### config.mk
export PLATFORM = ihp-sg13g2
export DESIGN_NAME = motoro3_step_sequencer
export DESIGN_NICKNAME = d
export VERILOG_FILES = /design/src/rtl/motoro3_step_sequencer.sv
export SDC_FILE = /design/constraint.sdc
export NUM_CORES = 1
export LEC_CHECK = 0
export BUFFER_PORTS_ARGS = -buffer_cell sg13g2_buf_2
export CAP_MARGIN = 15
export CORE_MARGIN = 20
export CORE_UTILIZATION = 45
export DETAILED_ROUTE_END_ITERATION = 8
export SYNTH_ARGS = -nofsm -noshare
export SYNTH_HDL_FRONTEND = slang
export SYNTH_SLANG_ARGS = --single-unit
### constraint.sdc
create_clock -name clk -period 3.45 [get_ports clk]
set_input_delay 0.69 -clock clk [delete_from_list [all_inputs] [get_ports clk]]
set_output_delay 0.69 -clock clk [all_outputs]
set_load 0.01 [all_outputs]
### src/rtl/motoro3_step_sequencer.sv
// Three-phase step sequencer: align hold, linear reload ramp, then steady run.
// Registered outputs except step codes/flags, which decode the current state; stop and rst win over everything.
module motoro3_step_sequencer (
  input  logic        clk,
  input  logic        rst,
  input  logic        start,
  input  logic        stop,
  input  logic        dir,
  input  logic [24:0] m3r_align_len,
  input  logic [24:0] m3r_ramp_reload,
  input  logic [24:0] m3r_step_cnt_reload1,
  input  logic [15:0] m3r_ramp_dec,
  output logic [24:0] m3cnt,
  output logic        m3cntLast1,
  output logic [3:0]  stepU,
  output logic [3:0]  stepV,
  output logic [3:0]  stepW,
  output logic        running,
  output logic        busy
);

  typedef enum logic [1:0] {
    ST_IDLE  = 2'd0,
    ST_ALIGN = 2'd1,
    ST_RAMP  = 2'd2,
    ST_RUN   = 2'd3
  } state_t;

  state_t      r_state;
  logic [24:0] r_cnt;
  logic [24:0] r_cur_reload;
  logic [2:0]  r_step;
  logic        r_dir;

  state_t      w_state_nxt;
  logic [24:0] w_cnt_nxt;
  logic [24:0] w_cur_nxt;
  logic [2:0]  w_step_nxt;
  logic        w_dir_nxt;

  logic [2:0]  w_step_adv;
  logic [24:0] w_dec_ext;
  logic [24:0] w_ramp_diff;
  logic [24:0] w_ramp_next;

  function automatic logic [24:0] f_min1(input logic [24:0] v);
    f_min1 = (v == 25'd0) ? 25'd1 : v;
  endfunction

  assign w_step_adv = r_dir ? ((r_step == 3'd5) ? 3'd0 : r_step + 3'd1)
                            : ((r_step == 3'd0) ? 3'd5 : r_step - 3'd1);

  // Saturate at zero before clamping to the target so a large decrement never wraps.
  assign w_dec_ext   = {9'd0, m3r_ramp_dec};
  assign w_ramp_diff = (r_cur_reload >= w_dec_ext) ? (r_cur_reload - w_dec_ext) : 25'd0;
  assign w_ramp_next = (w_ramp_diff > m3r_step_cnt_reload1) ? w_ramp_diff : m3r_step_cnt_reload1;

  always_ff @(posedge clk) begin
    if (rst) begin
      r_state      <= ST_IDLE;
      r_cnt        <= 25'd0;
      r_cur_reload <= 25'd0;
      r_step       <= 3'd0;
      r_dir        <= 1'b1;
    end else begin
      r_state      <= w_state_nxt;
      r_cnt        <= w_cnt_nxt;
      r_cur_reload <= w_cur_nxt;
      r_step       <= w_step_nxt;
      r_dir        <= w_dir_nxt;
    end
  end

  always_comb begin
    w_state_nxt = r_state;
    w_cnt_nxt   = r_cnt;
    w_cur_nxt   = r_cur_reload;
    w_step_nxt  = r_step;
    w_dir_nxt   = r_dir;
    if (r_state == ST_IDLE) begin
      if (start && !stop) begin
        w_state_nxt = ST_ALIGN;
        w_step_nxt  = 3'd0;
        w_cnt_nxt   = f_min1(m3r_align_len);
        w_dir_nxt   = dir;
      end
    end else if (stop) begin
      w_state_nxt = ST_IDLE;
      w_cnt_nxt   = 25'd0;
    end else if (r_cnt != 25'd0) begin
      w_cnt_nxt = r_cnt - 25'd1;
    end else begin
      w_step_nxt = w_step_adv;
      case (r_state)
        ST_ALIGN: begin
          if (m3r_ramp_reload <= m3r_step_cnt_reload1) begin
            w_state_nxt = ST_RUN;
            w_cur_nxt   = m3r_step_cnt_reload1;
          end else begin
            w_state_nxt = ST_RAMP;
            w_cur_nxt   = m3r_ramp_reload;
          end
          w_cnt_nxt = f_min1(w_cur_nxt);
        end
        ST_RAMP: begin
          w_cur_nxt = w_ramp_next;
          w_cnt_nxt = f_min1(w_ramp_next);
          if (w_ramp_next == m3r_step_cnt_reload1) begin
            w_state_nxt = ST_RUN;
          end
        end
        default: begin
          w_cur_nxt = m3r_step_cnt_reload1;
          w_cnt_nxt = f_min1(m3r_step_cnt_reload1);
        end
      endcase
    end
  end

  assign m3cnt      = r_cnt;
  assign busy       = (r_state != ST_IDLE);
  assign running    = (r_state == ST_RUN);
  assign m3cntLast1 = busy && (r_cnt == 25'd1);

  // Phases are spaced by two steps: V trails U by 2, W leads U by 2 (mod 6).
  always_comb begin
    stepU = 4'hF;
    stepV = 4'hF;
    stepW = 4'hF;
    if (busy) begin
      stepU = {1'b0, r_step};
      stepV = (r_step >= 3'd2) ? {1'b0, r_step - 3'd2} : {1'b0, r_step + 3'd4};
      stepW = (r_step >= 3'd4) ? {1'b0, r_step - 3'd4} : {1'b0, r_step + 3'd2};
    end
  end

endmodule
==> results.sh, run 1 <==
export IMPL_status="completed"
export IMPL_vias=9883
export IMPL_worst_hold_path_type="reg -> reg"
export IMPL_post_route_cells_drive_above_1_share_pct=11.7
export IMPL_grt_overflow_total=0
export IMPL_grt_pass1_wl_mm=65.6
export IMPL_grt_antenna_before_repair=0
export IMPL_worst_slew_pin_transition_ps=538
export IMPL_max_clk_rate_mhz=291
export IMPL_power_share_sequential_pct=52.9
export IMPL_swShare_pct=26.8
export IMPL_floorplan_tapcells=0
export IMPL_insertion_delay_to_the_later_sink_of_the_worst_skew_pair_ps=180
export IMPL_synthToLayoutAreaGrowth_pct=14.6
export IMPL_drc=0
export IMPL_timing_hold_violations_final=0
export IMPL_pwr_density_cell_nw_per_um2=108
export IMPL_floorplan_io_pins=136
export IMPL_final_nets=1566
export IMPL_worst_r2r_cell_count=20
export IMPL_critical_path_required_time_ps=3510
export IMPL_die_height_um=217
export IMPL_p_leak_uw=0.955
export IMPL_dp_cells=1449
export IMPL_max_slew_margin_pct=78.5
export IMPL_worst_setup_path_end_kind="flop"
export IMPL_cts_clk_slew_worst_paths_ps=40
export IMPL_syn_avg_cell_area_um2=11.4
export IMPL_synth_seq_area_share_pct=19.4
export IMPL_worstSetupPathType="in -> reg"
export IMPL_setup_reg_to_reg_worst_slack_ps=330
export IMPL_grt_max_degree=9
export IMPL_cts_hold_repair_buffers=0
export IMPL_via_per_inst=6.73
export IMPL_cts_root_buffer="sg13g2_buf_8"
export IMPL_p_switching_uw=470
export IMPL_synthesis_area_um2=14200
export IMPL_fanout_violations=0
export IMPL_design_area_um2=16200
export IMPL_worstHoldPathCells=2
export IMPL_postRouteWirelength_mm=44.5
export IMPL_synth_seq_cells=56
export IMPL_place_hpwl_mm=37.4
export IMPL_dpl_instance_area_um2=15900
export IMPL_placement_rows=46
export IMPL_r2r_end="m3cnt[11]"
export IMPL_groute_usage_overall_pct=12.0
export IMPL_worst_hold_path_endpoint="r_cur_reload[2]"
export IMPL_ir_worst_vdd_uv=5270
export IMPL_timing_max_cap_violations=0
export IMPL_timing_critical_path_fanout_max=7
export IMPL_timing_final_crit_period_ps=3430
export IMPL_finalMaxSlewViolations=0
export IMPL_drtPass1Iterations=4
export IMPL_finClkSkew_ps=6.17
export IMPL_core_um2=30800
export IMPL_drt_first_iter_violations=698
export IMPL_sum_of_negative_setup_slack_ps=0
export IMPL_port_buffer_count=135
export IMPL_grt_pass1_vias=9358
export IMPL_floorplan_initialDensity_pct=46.0
export IMPL_critical_path_arrival_ps=3490
export IMPL_synth_warning_count=1
export IMPL_cts_tree="done"
export IMPL_cts_sinks=56
export IMPL_die_area_um2=47300
export IMPL_share_clk_of_total_power_pct=20.2
export IMPL_combinationalPowerShare_pct=26.9
export IMPL_cts_path_max_buffers=2
export IMPL_stdcell_count=1468
export IMPL_internal_power_uw=1280
export IMPL_drt_wirelength_per_cell_um=30.3
export IMPL_ant_nets=0
export IMPL_gate_count_of_the_mapped_netlist=1243
export IMPL_timing_final_crit_share_pct=99.5
export IMPL_final_setup_viol_count=0
export IMPL_final_hold_worst_slack_ps=340
export IMPL_tritoncts_num_buffers=9
export IMPL_chipWidth_um=217
export IMPL_gp_routability_congestion=0.547
export IMPL_diodes=0
export IMPL_ctsHtreeMaxLevel=3
export IMPL_start_kind="primary input"
export IMPL_hold_crit_start="r_cur_reload[2]"
export IMPL_timing_rr_start="r_cur_reload[7]"
export IMPL_post_synth_num_cell_types=38
cell families after synthesis:
group | count (synthesis) | synth area share [%]
buffers and inverters | 166 | 8.64
DFF | 56 | 19.4
other | 1 | 0.0513
xor gates and xnor gates | 54 | 5.54
and+or+nand+nor | 592 | 37.1
AOI/OAI and AO/OA | 332 | 23.9
muxes | 42 | 5.39
repair_timing:
action / in CTS / in global routing
setup buffers: 0 / 10
setup endpoints to repair: 0 / 20
resized for setup: 0 / 4
synth_stat cells, drive strengths merged:
| cell | n | area, um^2 |
|---|---|---|
| nor2b | 49 | 445 |
| and3 | 9 | 114 |
| tiehi | 1 | 7.26 |
| nand4 | 21 | 229 |
| nand2b | 70 | 640 |
| a22oi | 27 | 293 |
| buf | 109 | 911 |
| or4 | 4 | 58.1 |
| nor2 | 124 | 900 |
| nand2 | 115 | 838 |
| inv | 57 | 312 |
| o21ai | 147 | 1330 |
| dfrbpq | 56 | 2740 |
| a221oi | 45 | 653 |
| xnor2 | 32 | 464 |
| a21o | 20 | 256 |
| or3 | 8 | 102 |
| nor3 | 49 | 466 |
| nor4 | 40 | 468 |
| and2 | 21 | 191 |
| xor2 | 22 | 319 |
| nand3 | 55 | 499 |
| or2 | 12 | 109 |
| and4 | 6 | 87.1 |
| nand3b | 9 | 114 |
| a21oi | 93 | 844 |
| mux2 | 42 | 764 |
per-layer routing:
layer,wire length (um),vias up,global-route usage [%]
Metal1,-,4804,-
Metal2,21500,4602,29.3
Metal3,20100,463,19.5
Metal4,2750,14,0.195
Metal5,137,-,0.0582
how the worst max path moves through the flow:
stage                          startpoint        end  slack [ps]
after floorplan           m3r_ramp_dec[0]   m3cnt[0]         300
after global placement    m3r_ramp_dec[1]  m3cnt[11]         -50
after detailed placement  m3r_ramp_dec[1]  m3cnt[11]        -100
after CTS                 m3r_ramp_dec[1]  m3cnt[11]          90
after global routing      m3r_ramp_dec[7]  m3cnt[11]         -40
final                     m3r_ramp_dec[6]  m3cnt[11]          20
through the flow:
stage	setup WS (ps)	total power, uW	utilization (%)
2_1_floorplan	296	1220	-
3_3_place_gp	-49.5	1390	51.7
3_5_place_dp	-105	1390	51.7
4_1_cts	86.8	1740	52.4
5_1_grt	-37.5	1820	52.7
6_report	17.0	1750	52.7
layout make-up:
cell class,count,area [um^2]
clock buffer,9,212
fill,1977,14600
timing repair buffer,270,2360
sequential,56,2740
inverter,57,312
tie,56,406
multi-input combinational,1020,10200
power groups by stage:
stage	Sequential [uW]	Combinational, uW	Clock (uW)
5_1_grt	929	512	383
3_5_place_dp	935	456	0
4_1_cts	927	458	360
3_3_place_gp	936	453	0
2_1_floorplan	930	291	0
6_report	927	472	354
critical path, stage by stage:
cell             delay [ps]
sg13g2_buf_2             80
sg13g2_nor2b_1           90
sg13g2_a21oi_1          140
sg13g2_nand3_1          150
sg13g2_a221oi_1         240
sg13g2_buf_8            140
sg13g2_buf_1            100
sg13g2_nor2_1            90
sg13g2_nor4_1           310
sg13g2_buf_1            150
sg13g2_and2_1            90
sg13g2_a221oi_1          80
sg13g2_a22oi_1          130
sg13g2_a221oi_1         110
sg13g2_nor4_2           130
sg13g2_nand2b_1         120
sg13g2_buf_8            110
sg13g2_buf_8             80
sg13g2_mux2_1           170
sg13g2_o21ai_1          190
sg13g2_a21oi_1          100
state kept, by name, indices dropped and copies added, names as in the netlist:
register,flops
r_dir,1
r_state,2
r_cur_reload,25
m3cnt,25
r_step,3
cells in the final DEF, fill, tap and decap left out, types with 3 or more instances in the layout:
cell type | Yosys | routed
sg13g2_o21ai_1 | 147 | 147
sg13g2_buf_2 | 10 | 142
sg13g2_nor2_1 | 124 | 124
sg13g2_buf_1 | 93 | 119
sg13g2_nand2_1 | 114 | 114
sg13g2_a21oi_1 | 93 | 93
sg13g2_nand2b_1 | 69 | 69
sg13g2_inv_1 | 56 | 56
sg13g2_dfrbpq_1 | 56 | 56
sg13g2_tiehi | 1 | 56
sg13g2_nand3_1 | 55 | 55
sg13g2_nor2b_1 | 49 | 49
sg13g2_nor3_1 | 46 | 45
sg13g2_a221oi_1 | 45 | 45
sg13g2_mux2_1 | 41 | 41
sg13g2_nor4_1 | 37 | 37
sg13g2_xnor2_1 | 32 | 32
sg13g2_a22oi_1 | 27 | 27
sg13g2_xor2_1 | 22 | 22
sg13g2_and2_1 | 21 | 21
sg13g2_nand4_1 | 21 | 21
sg13g2_a21o_1 | 19 | 19
sg13g2_buf_8 | 3 | 14
sg13g2_or2_1 | 12 | 12
sg13g2_and3_1 | 9 | 9
sg13g2_nand3b_1 | 9 | 9
sg13g2_or3_1 | 8 | 8
sg13g2_and4_1 | 6 | 6
sg13g2_or4_1 | 4 | 4
sg13g2_nor3_2 | 3 | 4
sg13g2_nor4_2 | 3 | 3
sg13g2_buf_4 | 2 | 3
Note: power is estimated with default switching activity, not from simulation.
==> inputs of run 2 (changes only) <==
--- a/config.mk
+++ b/config.mk
@@ -6,10 +6,11 @@
 export NUM_CORES = 1
 export LEC_CHECK = 0
 export BUFFER_PORTS_ARGS = -buffer_cell sg13g2_buf_2
-export CAP_MARGIN = 15
+export CAP_MARGIN = 10
 export CORE_MARGIN = 20
-export CORE_UTILIZATION = 45
+export CORE_UTILIZATION = 55
 export DETAILED_ROUTE_END_ITERATION = 8
+export PLACE_DENSITY = 0.77
 export SYNTH_ARGS = -nofsm -noshare
 export SYNTH_HDL_FRONTEND = slang
 export SYNTH_SLANG_ARGS = --single-unit
==> run 2 against run 1 <==
  * Clock skew rose by 0.61 ps
  * Worst hold slack lost 0.89 ps
  * Highest routed layer unchanged
  * Critical path type unchanged
  * Largest power group unchanged
  * Combinational power shrank 1%
  * Worst setup slack gained 79 ps
  * Largest cell class unchanged
==> results.sh, run 2 (synthesis gave the netlist of run 1 again) <==
export IMPL_status="completed"
export IMPL_timing_final_crit_share_pct=97.2
export IMPL_gp_routability_congestion=0.580
export IMPL_max_clk_rate_mhz=298
export IMPL_grt_overflow_total=0
export IMPL_via_per_inst=6.80
export IMPL_cts_tree="done"
export IMPL_final_nets=1577
export IMPL_grt_pass1_vias=9493
export IMPL_worstSetupPathType="in -> reg"
export IMPL_core_um2=24800
export IMPL_p_leak_uw=0.588
export IMPL_placement_rows=41
export IMPL_internal_power_uw=1280
export IMPL_insertion_delay_to_the_later_sink_of_the_worst_skew_pair_ps=180
export IMPL_postRouteWirelength_mm=42.1
export IMPL_timing_hold_violations_final=0
export IMPL_groute_usage_overall_pct=13.6
export IMPL_power_share_sequential_pct=52.8
export IMPL_finalMaxSlewViolations=0
export IMPL_worst_path_max_delay_cell="sg13g2_o21ai_1"
export IMPL_finish_utilization_pct=65.7
export IMPL_critical_path_max_stage_delay_ps=200
export IMPL_pwr_density_cell_nw_per_um2=108
export IMPL_floorplan_tapcells=0
export IMPL_drt_first_iter_violations=1058
export IMPL_timing_critical_path_fanout_max=8
export IMPL_swShare_pct=27.1
export IMPL_critPathMostFrequentCell="sg13g2_buf_2"
export IMPL_max_slew_margin_pct=82.3
export IMPL_combinationalPowerShare_pct=26.5
export IMPL_grt_pass1_wl_mm=63.1
export IMPL_final_common_cell="sg13g2_buf_2"
export IMPL_fanout_violations=0
export IMPL_worstPathCellList="buf_2, nand2b_1, a221oi_1, a21o_2, a221oi_1, buf_2, buf_2, a21o_1, buf_2, buf_2, or4_1, o21ai_1, nor4_2, o21ai_1, nor2b_2, nand3b_1, nand2b_2, buf_8, buf_8, and4_1, a221oi_1, buf_2, o21ai_1"
export IMPL_multi_input_area_um2=10200
export IMPL_place_hpwl_mm=35.2
export IMPL_floorplan_initialDensity_pct=57.2
export IMPL_ant_nets=0
export IMPL_fillCellCount=1409
export IMPL_start_kind="primary input"
export IMPL_grt_antenna_before_repair=0
export IMPL_register_area_um2=2740
export IMPL_post_route_cells_drive_above_1_share_pct=12.2
export IMPL_finClkSkew_ps=6.78
export IMPL_drt_metal2_wl_mm=19.7
export IMPL_share_clk_of_total_power_pct=20.7
export IMPL_grt_max_degree=9
export IMPL_chipWidth_um=200
export IMPL_worst_setup_path_end_kind="flop"
export IMPL_worst_slew_pin_transition_ps=443
export IMPL_drt_wirelength_per_cell_um=28.5
export IMPL_die_area_um2=40200
export IMPL_metal3_wirelength_mm=18.7
export IMPL_drtPass1Iterations=5
export IMPL_cts_path_max_buffers=2
export IMPL_ctsHtreeMaxLevel=3
export IMPL_timing_final_crit_period_ps=3350
export IMPL_drc=0
export IMPL_diodes=0
export IMPL_stdcell_count=1479
export IMPL_tritoncts_num_buffers=9
export IMPL_metal4_wirelength_mm=3.65
export IMPL_port_buffer_count=135
export IMPL_synthToLayoutAreaGrowth_pct=14.9
export IMPL_p_switching_uw=476
export IMPL_cts_root_buffer="sg13g2_buf_8"
export IMPL_ir_worst_vdd_uv=2610
export IMPL_final_setup_viol_count=0
export IMPL_vias=10052
export IMPL_dp_cells=1463
export IMPL_layout_common_cells="sg13g2_buf_2 (150), sg13g2_o21ai_1 (147), sg13g2_buf_1 (128)"
export IMPL_timing_max_cap_violations=0
export IMPL_critical_path_required_time_ps=3490
export IMPL_critical_path_arrival_ps=3390
export IMPL_cts_clk_slew_worst_paths_ps=30
export IMPL_die_height_um=200
export IMPL_cts_sinks=56
export IMPL_sum_of_negative_setup_slack_ps=0
export IMPL_floorplan_io_pins=136
export IMPL_worst_hold_path_type="reg -> reg"
run 2: cell count changes in the layout (fill, tap and decap cells not counted), moves of 2 or more:
| cell | before | now |
|---|---|---|
| sg13g2_buf_8 | 14 | 12 |
| sg13g2_nor2b_1 | 49 | 47 |
| sg13g2_nor4_1 | 37 | 34 |
| sg13g2_buf_4 | 3 | 0 |
| sg13g2_nor4_2 | 3 | 6 |
| sg13g2_nor2b_2 | 0 | 2 |
| sg13g2_buf_1 | 119 | 128 |
| sg13g2_buf_2 | 142 | 150 |
run 2: path summary, 6_finish.rpt:
path / cells past startpoint / from / end / slack, ps
worst max register to register: 19 / r_cur_reload[20] / r_cur_reload[2] / 400
worst max-delay path: 23 / m3r_ramp_dec[1] / r_cur_reload[2] / 100
worst min-delay path: 2 / r_cur_reload[3] / r_cur_reload[3] / 340
worst min register to register: 2 / r_cur_reload[3] / r_cur_reload[3] / 340
run 2: cell type report:
| type | count | share of cell area [%] |
|---|---|---|
| clock buffer | 9 | 1.30 |
| inverter | 57 | 1.92 |
| multi-input combinational | 1020 | 62.9 |
| sequential | 56 | 16.9 |
| tie | 56 | 2.50 |
| timing repair buffer | 281 | 14.5 |
run 2: power by group through the flow:
stage / clock network (uW) / logic (uW) / registers (uW)
floorplan: 0 / 291 / 930
global placement: 0 / 444 / 937
detailed placement: 0 / 449 / 937
CTS: 368 / 452 / 927
global route: 393 / 505 / 930
finish: 364 / 467 / 928
run 2: through the flow:
| step | setup WS, ps | power (uW) | hold slack [ps] | cell area (um^2) |
|---|---|---|---|---|
| detailed placement | -106 | 1390 | 333 | 16000 |
| global route | -37.5 | 1830 | 359 | 16300 |
| floorplan | 296 | 1220 | 281 | 14600 |
| finish | 95.9 | 1760 | 340 | 16300 |
| CTS | 89.2 | 1750 | 345 | 16200 |
| global placement | -16.3 | 1380 | 327 | 16000 |
run 2: critical path: cells and delay by family:
kind                   cells  cell delay, ps
and+or+nand+nor            7             900
AOI/OAI and AO/OA          8            1000
buffers and inverters      8             820
run 2: routing by layer:
layer	part of all wire [%]	track usage, %
Metal3	44	21.9
Metal2	47	33.1
Metal5	0.20	0
Metal4	8.7	0.523
run 2: repair_timing:
item | CTS | global route
hold buffers | 0 | 0
endpoints found under the setup margin | 0 | 40
resized for setup | 0 | 8
setup buffers | 0 | 7
==> inputs of run 3 (changes only) <==
--- a/config.mk
+++ b/config.mk
@@ -9,6 +9,7 @@
 export CAP_MARGIN = 10
 export CORE_MARGIN = 20
 export CORE_UTILIZATION = 55
+export CTS_BUF_LIST = sg13g2_buf_4
 export DETAILED_ROUTE_END_ITERATION = 8
 export PLACE_DENSITY = 0.77
 export SYNTH_ARGS = -nofsm -noshare
==> run 3 against run 2 <==
  * Sequential power is 0.5% lower
  * Worst setup slack better by 3.7 ps
  * Non-clock buffer count decreased by 2
  * Clock power decreased by 31%
  * Register-to-register slack got worse by 50 ps
  * Combinational power about the same
  * Clock skew increased by 3.3 ps
  * Cell count shrank 0.14%
  * First-iteration DRC count is 8.6% lower
  * Critical path depth fell by 1
  * Power decreased by 6.7%
  * Sequential share of layout area grew 0.11 points
  * Critical path type unchanged
  * Critical endpoint is now m3cnt[0]
  * Largest power group unchanged
==> results.sh, run 3 (synthesis gave the netlist of run 1 again) <==
export IMPL_floorplan_tapcells=0
export IMPL_worst_slew_pin_transition_ps=453
export IMPL_timing_final_crit_share_pct=97.1
export IMPL_timing_critical_path_fanout_max=8
export IMPL_drc=0
export IMPL_grt_pass1_vias=9496
export IMPL_grt_max_degree=9
export IMPL_drtPass1Iterations=5
export IMPL_finalMaxSlewViolations=0
export IMPL_finClkSkew_ps=10.1
export IMPL_ir_worst_vdd_uv=3940
export IMPL_worstHoldPathCells=2
export IMPL_post_route_cells_drive_above_1_share_pct=11.8
export IMPL_timing_final_crit_period_ps=3350
export IMPL_pwr_density_cell_nw_per_um2=101
export IMPL_worst_r2r_cell_count=21
export IMPL_critical_path_required_time_ps=3570
export IMPL_status="completed"
export IMPL_stdcell_count=1477
export IMPL_critical_path_arrival_ps=3470
export IMPL_placement_setup_worst_slack_ps=-106
export IMPL_worst_hold_path_type="reg -> reg"
export IMPL_p_leak_uw=0.590
export IMPL_drt_wirelength_per_cell_um=28.5
export IMPL_final_setup_viol_count=0
export IMPL_die_area_um2=40200
export IMPL_drt_first_iter_violations=967
export IMPL_cts_sinks=56
export IMPL_gp_routability_congestion=0.580
export IMPL_max_clk_rate_mhz=298
export IMPL_diodes=0
export IMPL_postRouteWirelength_mm=42.0
export IMPL_floorplan_initialDensity_pct=57.2
export IMPL_placement_rows=41
export IMPL_timing_hold_violations_final=0
export IMPL_final_common_cell="sg13g2_buf_2"
export IMPL_fanout_violations=0
export IMPL_insertion_delay_to_the_later_sink_of_the_worst_skew_pair_ps=250
export IMPL_cts_clk_slew_worst_paths_ps=60
export IMPL_tritoncts_num_buffers=9
export IMPL_grt_overflow_total=0
export IMPL_start_kind="primary input"
export IMPL_final_nets=1575
export IMPL_via_per_inst=6.74
export IMPL_ant_nets=0
export IMPL_max_slew_margin_pct=81.9
export IMPL_floorplan_io_pins=136
export IMPL_cts_path_max_buffers=2
export IMPL_cts_root_buffer="sg13g2_buf_4"
export IMPL_final_hold_worst_slack_ps=349
export IMPL_worst_setup_path_end_kind="flop"
export IMPL_port_buffer_count=135
export IMPL_worstSetupPathType="in -> reg"
export IMPL_dp_cells=1463
export IMPL_layout_common_cells="sg13g2_buf_2 (148), sg13g2_o21ai_1 (147), sg13g2_buf_1 (127)"
export IMPL_core_um2=24800
export IMPL_chipWidth_um=200
export IMPL_vias=9949
export IMPL_worst_slack_ps=99.6
export IMPL_dpl_instance_area_um2=16000
export IMPL_cts_tree="done"
export IMPL_groute_usage_overall_pct=13.6
export IMPL_design_area_um2=16200
export IMPL_ctsHtreeMaxLevel=3
export IMPL_grt_antenna_before_repair=0
export IMPL_place_hpwl_mm=35.2
export IMPL_grt_pass1_wl_mm=63.1
export IMPL_synthToLayoutAreaGrowth_pct=14.2
export IMPL_die_height_um=200
export IMPL_timing_max_cap_violations=0
-- run 3: cell types whose count changed in the layout (fill, tap and decap cells not counted), moves of 2 or more --
cell            change
sg13g2_buf_2        -2
sg13g2_nor2b_1      +2
sg13g2_buf_8        -8
sg13g2_buf_4        +9
sg13g2_nor2b_2      -2
-- run 3: worst max-delay path: stages --
cell	delay, ps
sg13g2_buf_2	70
sg13g2_nand2b_1	90
sg13g2_a221oi_1	180
sg13g2_a21o_2	160
sg13g2_a221oi_1	80
sg13g2_buf_2	110
sg13g2_buf_2	110
sg13g2_a21o_1	140
sg13g2_buf_1	120
sg13g2_buf_2	130
sg13g2_or4_1	180
sg13g2_o21ai_1	200
sg13g2_nor4_2	100
sg13g2_o21ai_1	100
sg13g2_nor2b_1	160
sg13g2_nand3b_1	140
sg13g2_nand2b_1	110
sg13g2_buf_8	110
sg13g2_buf_8	90
sg13g2_mux2_1	180
sg13g2_o21ai_1	150
sg13g2_nand3_1	100
-- run 3: power by group --
part	switching (uW)	internal [uW]
logic	281	183
registers	22.5	900
clock network	155	96.8
-- run 3: through the flow --
stage / total power, uW / setup TNS, ps / utilization, %
finish: 1640 / 0 / 65.3
detailed placement: 1390 / -1560 / 64.4
global route: 1710 / -4.88 / 65.3
floorplan: 1220 / 0 / -
global placement: 1380 / -37.0 / 64.4
CTS: 1630 / 0 / 64.9
-- run 3: area by class of cell --
| class | instances | area, um^2 |
|---|---|---|
| fill | 1418 | 8600 |
| multi-input combinational | 1020 | 10200 |
| sequential | 56 | 2740 |
| clock buffer | 9 | 131 |
| timing repair buffer | 279 | 2360 |
| tie | 56 | 406 |
| inverter | 57 | 312 |
-- run 3: worst paths after layout --
path                           end  slack (ps)        startpoint
hold reg to reg   r_cur_reload[18]         350  r_cur_reload[18]
setup / recovery          m3cnt[0]         100   m3r_ramp_dec[1]
hold / removal    r_cur_reload[18]         350  r_cur_reload[18]
setup reg to reg          m3cnt[0]         350   r_cur_reload[7]
-- run 3: repair_timing --
action                                  4_1_cts  5_1_grt
hold buffers                                  0        0
endpoints found under the setup margin        0       14
setup buffers                                 0        5
gates resized for setup                       0        3
-- run 3: per-layer routing --
| metal | routed length (um) | up-vias | global-route usage [%] |
|---|---|---|---|
| Metal1 | - | 4816 | - |
| Metal2 | 19900 | 4566 | 33.1 |
| Metal3 | 18700 | 557 | 21.9 |
| Metal4 | 3400 | 10 | 0.523 |
| Metal5 | 67 | - | 0 |
